`config.mk`:
```
export PLATFORM = asap7
export DESIGN_NAME = man_tx_ctrl
export DESIGN_NICKNAME = d
export VERILOG_FILES = /design/src/rtl/man_tx_ctrl.sv
export SDC_FILE = /design/constraint.sdc
export NUM_CORES = 1
export LEC_CHECK = 0
export BUFFER_PORTS_ARGS = -buffer_cell BUFx4_ASAP7_75t_R
export CORE_ASPECT_RATIO = 1.4
export CORE_MARGIN = 2.5
export CORE_UTILIZATION = 29
export CORNER = WC
export DETAILED_ROUTE_END_ITERATION = 6
export PLACE_DENSITY = 0.45
export SYNTH_ARGS = -nofsm -noshare
export SYNTH_HDL_FRONTEND = slang
export SYNTH_SLANG_ARGS = --single-unit
```
`constraint.sdc`:
```
# times in ps, capacitances in fF
create_clock -name clk -period 690 [get_ports clk]
set_input_delay 207 -clock clk [delete_from_list [all_inputs] [get_ports clk]]
set_output_delay 207 -clock clk [all_outputs]
set_load 2 [all_outputs]
```
`src/rtl/man_tx_ctrl.sv`:
```
// Manchester encoder frame sequencer: accepts payload bytes over valid/ready,
// then emits header 1s, MSB-first data with optional even parity, a stop 0
// and an idle gap, driving the encoder bit clock / enable / data lines.
module man_tx_ctrl #(
    parameter int HALF_DIV  = 16,
    parameter int HDR_BITS  = 9,
    parameter int PARITY_EN = 1,
    parameter int GAP_BITS  = 4
) (
    input  logic       clk,
    input  logic       rst,
    input  logic       in_start,
    input  logic [7:0] in_byte,
    input  logic       in_valid,
    input  logic       in_last,
    output logic       out_ready,
    output logic       out_bit_clk,
    output logic       out_enc_en,
    output logic       out_enc_data,
    output logic       out_busy,
    output logic       out_err
);

    localparam int PER  = 2 * HALF_DIV;
    localparam int PW   = $clog2(PER);
    localparam int MAXB = (HDR_BITS > 8) ? ((HDR_BITS > GAP_BITS) ? HDR_BITS : GAP_BITS)
                                         : ((GAP_BITS > 8) ? GAP_BITS : 8);
    localparam int BW   = $clog2(MAXB);

    localparam logic [PW-1:0] PH_LAST  = PW'(PER - 1);
    localparam logic [PW-1:0] PH_HALF  = PW'(HALF_DIV);
    localparam logic [BW-1:0] HDR_LAST = BW'(HDR_BITS - 1);
    localparam logic [BW-1:0] GAP_LAST = BW'(GAP_BITS - 1);
    localparam logic [BW-1:0] DAT_LAST = BW'(7);

    typedef enum logic [2:0] {
        S_IDLE,
        S_HEADER,
        S_DATA,
        S_PARITY,
        S_STOP,
        S_GAP
    } state_t;

    state_t        state_q, state_d;
    logic [PW-1:0] phase_q, phase_d;
    logic [BW-1:0] bit_q, bit_d;
    logic [7:0]    shift_q, shift_d;
    logic          par_q, par_d;
    logic          cur_last_q, cur_last_d;
    logic [7:0]    hold_q, hold_d;
    logic          hold_last_q, hold_last_d;
    logic          hold_vld_q, hold_vld_d;
    logic          last_acc_q, last_acc_d;

    logic enable, ready, accept, end_bit, xfer, err;

    // State and datapath registers with synchronous reset
    always_ff @(posedge clk) begin
        if (rst) begin
            state_q     <= S_IDLE;
            phase_q     <= '0;
            bit_q       <= '0;
            shift_q     <= '0;
            par_q       <= 1'b0;
            cur_last_q  <= 1'b0;
            hold_q      <= '0;
            hold_last_q <= 1'b0;
            hold_vld_q  <= 1'b0;
            last_acc_q  <= 1'b0;
        end else begin
            state_q     <= state_d;
            phase_q     <= phase_d;
            bit_q       <= bit_d;
            shift_q     <= shift_d;
            par_q       <= par_d;
            cur_last_q  <= cur_last_d;
            hold_q      <= hold_d;
            hold_last_q <= hold_last_d;
            hold_vld_q  <= hold_vld_d;
            last_acc_q  <= last_acc_d;
        end
    end

    // Next-state, handshake and bit sequencing
    always_comb begin
        state_d     = state_q;
        phase_d     = phase_q;
        bit_d       = bit_q;
        shift_d     = shift_q;
        par_d       = par_q;
        cur_last_d  = cur_last_q;
        hold_d      = hold_q;
        hold_last_d = hold_last_q;
        hold_vld_d  = hold_vld_q;
        last_acc_d  = last_acc_q;
        xfer        = 1'b0;
        err         = 1'b0;

        enable  = (state_q == S_HEADER) || (state_q == S_DATA) ||
                  (state_q == S_PARITY) || (state_q == S_STOP);
        ready   = !hold_vld_q && !last_acc_q &&
                  ((state_q == S_HEADER) || (state_q == S_DATA) || (state_q == S_PARITY));
        accept  = in_valid && ready;
        end_bit = (phase_q == PH_LAST);

        if (accept) begin
            hold_d      = in_byte;
            hold_last_d = in_last;
            hold_vld_d  = 1'b1;
            if (in_last) last_acc_d = 1'b1;
        end

        if (state_q == S_IDLE) begin
            phase_d = '0;
        end else begin
            phase_d = end_bit ? '0 : phase_q + 1'b1;
        end

        unique case (state_q)
            S_IDLE: begin
                bit_d      = '0;
                last_acc_d = 1'b0;
                if (in_start) state_d = S_HEADER;
            end
            S_HEADER: begin
                if (end_bit) begin
                    if (bit_q == HDR_LAST) xfer = 1'b1;
                    else                   bit_d = bit_q + 1'b1;
                end
            end
            S_DATA: begin
                if (end_bit) begin
                    shift_d = shift_q << 1;
                    if (bit_q == DAT_LAST) begin
                        bit_d = '0;
                        if (PARITY_EN != 0) state_d = S_PARITY;
                        else if (cur_last_q) state_d = S_STOP;
                        else                 xfer = 1'b1;
                    end else begin
                        bit_d = bit_q + 1'b1;
                    end
                end
            end
            S_PARITY: begin
                if (end_bit) begin
                    if (cur_last_q) state_d = S_STOP;
                    else            xfer = 1'b1;
                end
            end
            S_STOP: begin
                if (end_bit) begin
                    state_d = S_GAP;
                    bit_d   = '0;
                end
            end
            S_GAP: begin
                if (end_bit) begin
                    if (bit_q == GAP_LAST) begin
                        state_d = S_IDLE;
                        bit_d   = '0;
                    end else begin
                        bit_d = bit_q + 1'b1;
                    end
                end
            end
            default: state_d = S_IDLE;
        endcase

        // A byte arriving exactly at an empty-hold transfer point bypasses the
        // holding register straight into the shifter rather than underrunning.
        if (xfer) begin
            bit_d = '0;
            if (hold_vld_q) begin
                shift_d    = hold_q;
                par_d      = ^hold_q;
                cur_last_d = hold_last_q;
                hold_vld_d = accept;
                state_d    = S_DATA;
            end else if (accept) begin
                shift_d    = in_byte;
                par_d      = ^in_byte;
                cur_last_d = in_last;
                hold_vld_d = 1'b0;
                state_d    = S_DATA;
            end else begin
                err     = 1'b1;
                state_d = S_GAP;
            end
        end
    end

    // Encoder-facing outputs decoded from state and bit phase
    always_comb begin
        out_ready    = ready;
        out_enc_en   = enable;
        out_bit_clk  = enable && (phase_q != '0) && (phase_q <= PH_HALF);
        out_busy     = (state_q != S_IDLE);
        out_err      = err;
        out_enc_data = 1'b0;
        unique case (state_q)
            S_HEADER: out_enc_data = 1'b1;
            S_DATA:   out_enc_data = shift_q[7];
            S_PARITY: out_enc_data = par_q;
            default:  out_enc_data = 1'b0;
        endcase
    end

endmodule

```
==> flow_metrics.tcl, run 1 <==
set metrics [dict create \
    synth_fp_nets 258 \
    grt_pass1_vias 1826 \
    cp_data_required_time_ps 483 \
    setup_viol 0 \
    syn_avg_cell_area_um2 0.125 \
    reg2reg_depth 6 \
    cp_max_fo 8 \
    timing.setup.tns_ps 0 \
    yosysWarnings 1 \
    io_buffers 18 \
    die_area_um2 235 \
    routed-wl-m4_um 42 \
    synth_top_area_share_pct 31.3 \
    hold_violations 0 \
    r2r-start "phase_q[0]" \
    area_delta_synth_final_pct 10.2 \
    rows 44 \
    clkTransAtPathRegs_ps 32 \
    io_pins 19 \
    async_flop_share_pct 0 \
    holdPathEnd "phase_q[3]" \
    hold-worst-slack_ps 110 \
    grt_max_degree 19 \
    ys_seq_elements 33 \
    postRouteAntennaNets 0 \
    wire_per_inst_um 1.81 \
    n_fill_cell 510 \
    max-cap-violations 0 \
    startpoint_type "flip-flop" \
    viasPerCell 5.93 \
    netlist_instances 245 \
    ff2ff_setup_slack_ps 192 \
    grt_usage_pct 3.10 \
    initial_utilization_pct 29.9 \
    slew_headroom_pct 39.5 \
    synth.most_common_cell "DFFHQNx1" \
    multiInputGateArea_um2 17.5 \
    synth_top_cells_by_count "DFFHQNx1, NAND2x1, INVx1" \
    synth_ff_type "DFFHQNx1" \
    grt_setup_unrepaired "false" \
    root_buffer "BUFx4" \
    dpl.hpwl_um 467 \
    critPathCaptureType "output pin" \
    status "completed" \
    globalplace.congestion 0.514 \
    slew_violations 0 \
    r2r_end "shift_q[5]" \
    core-area_um2 103 \
    vias 1993 \
    die_y_um 17.2 \
    drt_iter0_drc 32 \
    clock_latency_ps 79 \
    synthTopCellsByArea "DFFHQNx1, XNOR2x2, NAND2x1" \
    final_area_um2 33.9 \
    final-seq-area_um2 9.62 \
    powerDensity_mw_per_mm2 5170 \
    syn_area_um2 30.7 \
    max_freq_mhz 1520 \
    diodes 0 \
    grt_pass1_wl_um 941 \
    fin_util_pct 33.0 \
    criticalPathCategory "reg2out" \
    drive_gt1_share_pct 39.9 \
    clock-sinks 33 \
    drt-total-wl_um 607 \
    p_leak_nw 419 \
    cp_data_arrival_time_ps 453 \
    ys_types 33 \
    synth_area_leader_cell "DFFHQNx1" \
    cts_tree "done" \
    fin_nets 260 \
    cts_buffer_depth 2 \
    fp.dieW_um 13.7 \
    whs_path_depth 2 \
    min_from "phase_q[3]" \
    synth-seq-area-share_pct 31.3 \
    htreeDepth 2 \
    worstMarginPinSlew_ps 194 \
    min_period_ps 660 \
    placed_area_um2 32.9 \
    hold_path.class "reg2reg" \
    overflow 0 \
    clock-skew-final_ps 5.25 \
    drc 0 \
    fin_crit_sh_pct 95.6 \
    wl_m2_um 262 \
    firstDrtPassIters 4 \
    numCtsBuffers 5 \
    peakVddDrop_uv 1150 \
    wl_m3_um 289 \
]
==> power breakdown <==
group	total, mW	switching, mW	leakage (nW)	internal (mW)
combinational	0.0757	0.0338	317	0.0415
clock	0.0361	0.0153	17.7	0.0208
sequential	0.0635	0.00823	85.0	0.0552
==> metrics by stage <==
step | total power [mW] | std cells | setup slack [ps]
finish | 0.175 | 336 | 30.3
global placement | 0.142 | 328 | 32.1
CTS | 0.178 | 336 | 13.3
global route | 0.183 | 336 | 7.69
detailed placement | 0.142 | 328 | 30.8
floorplan | 0.136 | 245 | 102
==> critical path, cell delays in order, from the launching register on <==
cell,delay (ps)
DFFHQNx1,125
INVx2,51
OR5x1,92
NAND2x2,36
NOR2x1,23
BUFx4,46
==> area by class of cell <==
class	instances	area share (%)
inverter	24	3.18
clock buffer	8	2.93
tap	88	7.57
multi-input combinational	161	51.6
timing repair buffer	22	6.28
sequential	33	28.4
==> registers in the layout, summed over array words and instances (netlist names) <==
| name | count |
|---|---|
| phase_q | 5 |
| hold_q | 8 |
| hold_last_q | 1 |
| par_q | 1 |
| state_q | 3 |
| last_acc_q | 1 |
| bit_q | 4 |
| cur_last_q | 1 |
| shift_q | 8 |
| hold_vld_q | 1 |
==> logic make-up after synthesis <==
| kind of cell | synth area share, % |
|---|---|
| buffers and inverters | 11.8 |
| AO/OA/AOI/OAI | 24.1 |
| XOR/XNOR | 8.87 |
| flip-flops | 31.3 |
| AND/OR/NAND/NOR | 24.0 |
==> layout by cell type (no fill, tap or decap) <==
cell type and n:
BUFx10 2, OA22x2 2, XOR2x2 3, AND3x1 9, OR4x1 1, XNOR2x2 14, AO21x1 8, AOI21x1 3
AO32x1 8, AND4x1 4, NOR2x1 10, AO22x1 7, BUFx4 23, AND5x1 3, AO221x1 1, DFFHQNx1 33
BUFx2 5, OR2x2 1, OR5x1 2, OA211x2 15, INVx1 22, OAI22x1 1, OAI21x1 5, AOI22x1 1
NAND2x2 2, AND2x2 15, NAND2x1 25, AND2x4 1, OR3x1 5, INVx2 2, NOR3x1 1, OA21x2 14
==> how the worst max path moves through the flow <==
stage | slack, ps | endpoint | cells past startpoint | from
2_1_floorplan | 102 | out_err | 5 | in_valid
3_3_place_gp | 32 | out_err | 6 | in_valid
3_5_place_dp | 31 | out_err | 6 | in_valid
4_1_cts | 13 | out_err | 5 | hold_vld_q
5_1_grt | 8 | out_err | 5 | state_q[2]
6_report | 30 | out_err | 5 | state_q[2]
==> routing by layer <==
| metal | track usage (%) | vias up | share of wire [%] |
|---|---|---|---|
| M7 | 0 | - | 0 |
| M3 | 5.94 | 84 | 48 |
| M5 | 0.953 | 0 | 2.0 |
| M1 | - | 836 | - |
| M2 | 6.81 | 1060 | 43 |
| M6 | 0 | 0 | 0 |
| M4 | 1.32 | 13 | 6.9 |
==> repair_timing <==
item	4_1_cts	5_1_grt
gates resized for setup	0	1
hold buffers	0	0
endpoints found under the hold margin	0	0
endpoints found under the setup margin	0	1
setup buffers	0	0
Power figures use the tool's default switching activity.
==> run 2: changes to the inputs <==
- PLACE_DENSITY: 0.45 -> 0.46
- clock period: 690 -> 590 ps (I/O delays scaled with it)
==> run 2 against run 1 <==
Compared with the run above:
- sequential share of layout area is 0.49 points lower
- die area stayed put
- global-route usage is 0.057 points higher
- wire length is 2.5% higher
- clock-buffer cell count stayed put
- worst hold slack worse by 0.40 ps
- critical path depth stayed put
- flip-flop and latch count stayed put
- worst setup slack worse by 16 ps
- via count is 3.6% higher
==> flow_metrics.tcl, run 2 (synthesized netlist as in run 1, its figures left out) <==
set metrics [dict create \
    status "completed" \
    postRouteAntennaNets 0 \
    ff2ff_setup_slack_ps 78 \
    clkTransAtPathRegs_ps 31 \
    diodes 0 \
    hold_violations 0 \
    total_power_mw 0.208 \
    startpoint_type "flip-flop" \
    critPathCaptureType "output pin" \
    clock-sinks 33 \
    drive_gt1_share_pct 41.8 \
    wire_per_inst_um 1.81 \
    cp_data_arrival_time_ps 399 \
    max-cap-violations 0 \
    fin_nets 268 \
    fin_crit_sh_pct 97.6 \
    hold_path.class "reg2reg" \
    grt_usage_pct 3.16 \
    drt-total-wl_um 622 \
    fin_ws_ps 14.0 \
    layout_common_cells "DFFHQNx1, NAND2x1, INVx1, BUFx4" \
    rows 44 \
    setup_viol 0 \
    biggestRegsByFlops "hold_q: 8 flops, shift_q: 8 flops, phase_q: 5 flops" \
    combPwrFrac_pct 45.5 \
    overflow 0 \
    powerDensity_mw_per_mm2 6040 \
    cp_data_required_time_ps 413 \
    dp.cells 335 \
    p_int_mw 0.140 \
    die_area_um2 235 \
    grt_setup_unrepaired "true" \
    drt_iter0_drc 53 \
    io_buffers 18 \
    grt_max_degree 23 \
    slew_headroom_pct 38.2 \
    drc 0 \
    grt_pass1_wl_um 957 \
    final_common_cell "DFFHQNx1" \
    wl_m3_um 294 \
    clock_latency_ps 80 \
    htreeDepth 2 \
    max_freq_mhz 1740 \
    fin_util_pct 33.6 \
    routed-wl-m4_um 46 \
    numCtsBuffers 5 \
    ctsHoldBuffers 0 \
    initial_utilization_pct 29.9 \
    min_period_ps 576 \
    final_cells 344 \
    root_buffer "BUFx4" \
    grt_pass1_vias 1879 \
    core-area_um2 103 \
    die_y_um 17.2 \
    clock-skew-final_ps 4.67 \
    switchingPower_mw 0.0684 \
    firstDrtPassIters 4 \
    cp_max_fo 5 \
    viasPerCell 6.00 \
    p_leak_nw 431 \
    worstMarginPinSlew_ps 198 \
    fp.dieW_um 13.7 \
    area_delta_synth_final_pct 12.2 \
    criticalPathCategory "reg2out" \
    seqPwrFrac_pct 34.1 \
    cts_buffer_depth 2 \
    wl_m2_um 262 \
    dp_slack_ps 19.8 \
    vias 2064 \
    slew_violations 0 \
    dpl.hpwl_um 465 \
    cts_tree "done" \
    globalplace.congestion 0.515 \
    pwr-share-clk_pct 20.4 \
    peakVddDrop_uv 1340 \
    switching_share_pct 32.8 \
    io_pins 19 \
]
-- run 2: changes by cell type in the layout (fill, tap and decap cells not counted), sizes merged --
| cell | previous run | this run |
|---|---|---|
| BUF | 30 | 38 |
-- run 2: final timing paths --
| path | endpoint | cells after the start | start |
|---|---|---|---|
| max reg2reg | shift_q[3] | 7 | phase_q[2] |
| min | phase_q[3] | 2 | phase_q[3] |
| max | out_err | 5 | phase_q[2] |
| min reg2reg | phase_q[3] | 2 | phase_q[3] |
-- run 2: layout make-up --
cell class	count	area (um2)
Fill cell	520	68.2
Multi-Input combinational cell	161	17.5
Sequential cell	33	9.62
Timing Repair Buffer	30	2.73
Tap cell	88	2.57
Inverter	24	1.06
Clock buffer	8	0.991
-- run 2: repair_timing --
item | 4_1_cts | 5_1_grt
pin swaps | 1 | 0
resized for setup | 0 | 2
endpoints found under the setup margin | 1 | 4
setup buffers | 1 | 0
-- run 2: power groups by stage --
stage | logic [mW] | clock network [mW] | registers (mW)
2_1_floorplan | 0.0857 | 0 | 0.0737
3_3_place_gp | 0.0953 | 0 | 0.0733
3_5_place_dp | 0.0948 | 0 | 0.0732
4_1_cts | 0.0956 | 0.0438 | 0.0711
5_1_grt | 0.0999 | 0.0451 | 0.0715
6_report | 0.0947 | 0.0425 | 0.0711
-- run 2: metrics by stage --
stage | setup TNS (ps) | hold WS [ps] | cell area, um2
2_1_floorplan | 0 | 104 | 30.7
3_3_place_gp | 0 | 109 | 33.4
3_5_place_dp | 0 | 109 | 33.4
4_1_cts | 0 | 110 | 34.5
5_1_grt | -3.77 | 113 | 34.5
6_report | 0 | 109 | 34.5
-- run 2: critical path: stages (launching register included) --
cell and delay [ps]:
DFFHQNx1 105, OR5x1 87, NOR3x1 33, OAI21x1 34, NOR2x1 21, BUFx4 38
-- run 2: per-layer routing --
layer,GRT usage [%],vias up
M7,0,-
M6,0,0
M5,1.09,2
M4,1.28,22
M3,6.03,89
M2,6.91,1099
M1,-,852
==> run 3: changes to the inputs <==
--- a/constraint.sdc
+++ b/constraint.sdc
@@ -4,2 +4,2 @@
 set_output_delay 177 -clock clk [all_outputs]
-set_load 2 [all_outputs]
+set_load 10 [all_outputs]
==> run 3 against run 2 <==
Compared with the run above:
- via count up 0.68%
- sequential power about the same
- register-to-register slack improved by 20 ps
- critical endpoint unchanged
- flip-flop and latch count unchanged
- critical path type is now in2out
- first-iteration DRC count fell by 21%
- sequential share of layout area is 0.32 points lower
- worst hold slack better by 6.9 ps
- utilization is 0.38 points higher
- critical path depth grew 1
==> flow_metrics.tcl, run 3 (synthesized netlist as in run 1, its figures left out) <==
set metrics [dict create \
    status "completed" \
    cts_tree "done" \
    overflow 0 \
    hold_path.class "reg2reg" \
    drt-total-wl_um 623 \
    startpoint_type "primary input" \
    min_period_ps 573 \
    seqPwrFrac_pct 32.4 \
    cp_data_required_time_ps 413 \
    clock-sinks 33 \
    vias 2078 \
    switching_share_pct 36.8 \
    viasPerCell 5.94 \
    hold-worst-slack_ps 116 \
    dpl.hpwl_um 467 \
    clkTransAtPathRegs_ps 34 \
    slew_headroom_pct 38.2 \
    die_y_um 17.2 \
    drt_iter0_drc 42 \
    grt_pass1_vias 1960 \
    wire_per_inst_um 1.78 \
    setup_viol 0 \
    area_delta_synth_final_pct 13.5 \
    grt_setup_unrepaired "false" \
    die_area_um2 235 \
    p_leak_nw 439 \
    wl_m3_um 301 \
    pwr-share-clk_pct 18.5 \
    r2r-start "phase_q[3]" \
    startpoint "in_valid" \
    numCtsBuffers 5 \
    hold_violations 0 \
    io_buffers 18 \
    fin_nets 274 \
    cts_buffer_depth 2 \
    criticalPathCategory "in2out" \
    min_from "shift_q[0]" \
    combPwrFrac_pct 49.1 \
    clock-skew-final_ps 5.89 \
    io_pins 19 \
    cp_data_arrival_time_ps 396 \
    peakVddDrop_uv 1040 \
    switchingPower_mw 0.0808 \
    max_freq_mhz 1740 \
    worstMarginPinSlew_ps 198 \
    grt_pass1_wl_um 996 \
    layout_common_cells "DFFHQNx1, NAND2x1, INVx1, BUFx4, BUFx2" \
    fin_crit_sh_pct 97.2 \
    drive_gt1_share_pct 42.7 \
    routed-wl-m4_um 45 \
    grt_usage_pct 3.24 \
    final_common_cell "DFFHQNx1" \
    max-cap-violations 0 \
    globalplace.congestion 0.525 \
    biggestRegsByFlops "hold_q: 8 flops, shift_q: 8 flops, phase_q: 5 flops" \
    diodes 0 \
    critical-path-max-stage-delay_ps 88 \
    p_int_mw 0.138 \
    postRouteAntennaNets 0 \
    firstDrtPassIters 3 \
    core-area_um2 103 \
    timing.setup.tns_ps 0 \
    root_buffer "BUFx4" \
    rows 44 \
    wl_m2_um 262 \
    cp_top_family "simple AND/OR/NAND/NOR gates" \
    htreeDepth 2 \
    powerDensity_mw_per_mm2 6290 \
    fp.dieW_um 13.7 \
    slew_violations 0 \
    cp_max_fo 2 \
    n_fill_cell 514 \
    critPathCaptureType "output pin" \
    path_cells "BUFx4, INVx1, OR5x1, NAND2x2, NOR2x1, BUFx4f" \
    grt_max_degree 23 \
    ctsHoldBuffers 0 \
    initial_utilization_pct 29.9 \
    crit_buf_inv 3 \
    clock_latency_ps 80 \
    worst_path_max_delay_cell "OR5x1" \
    drc 0 \
]
run 3: final cells by class:
cell class | count | area (um2) | share of cell area (%)
multi-input combinational | 161 | 17.5 | 50.2
sequential | 33 | 9.62 | 27.6
tap | 88 | 2.57 | 7.36
inverter | 24 | 1.06 | 3.05
timing repair buffer | 36 | 3.18 | 9.11
clock buffer | 8 | 0.948 | 2.72
run 3: stage by stage:
step                      power [mW]  instances  util [%]  setup slack (ps)  cell area [um2]
after floorplan                0.172        245         -              22.8             30.7
after global placement         0.181        336      32.6              4.14             33.5
after detailed placement       0.181        336      32.6              4.27             33.5
after CTS                      0.221        349      33.9              3.60             34.8
after global routing           0.229        350      34.0              2.80             34.9
final                          0.219        350      34.0              16.6             34.9
run 3: worst paths after layout:
kind / end / depth (start not counted) / slack [ps]
min reg2reg: shift_q[1] / 4 / 116
max: out_err / 6 / 17
min: shift_q[1] / 4 / 116
max reg2reg: shift_q[5] / 7 / 98
run 3: per-layer routing:
metal | vias to the layer above | track usage, % | part of all wire [%]
M1 | 864 | - | -
M2 | 1119 | 7.12 | 42
M3 | 82 | 6.28 | 48
M4 | 13 | 1.33 | 7.2
M5 | 0 | 0.953 | 2.2
M6 | 0 | 0 | 0
M7 | - | 0 | 0
run 3: what timing repair did:
| item | CTS | global route |
|---|---|---|
| gates resized for setup | 0 | 2 |
| pin swaps | 0 | 1 |
| endpoints found under the setup margin | 1 | 3 |
| setup buffers | 5 | 1 |
run 3: power groups by stage:
stage | logic, mW | registers (mW) | clock network, mW
CTS | 0.109 | 0.0711 | 0.0415
floorplan | 0.0980 | 0.0737 | 0
global placement | 0.108 | 0.0736 | 0
global route | 0.114 | 0.0717 | 0.0434
finish | 0.108 | 0.0710 | 0.0407
detailed placement | 0.107 | 0.0736 | 0
run 3: tightest hold or removal path, stage by stage, from the launching register on:
cell and delay [ps]:
DFFHQNx1 74, INVx1 18, OAI21x1 18, OA22x2 24, NOR2x1 11
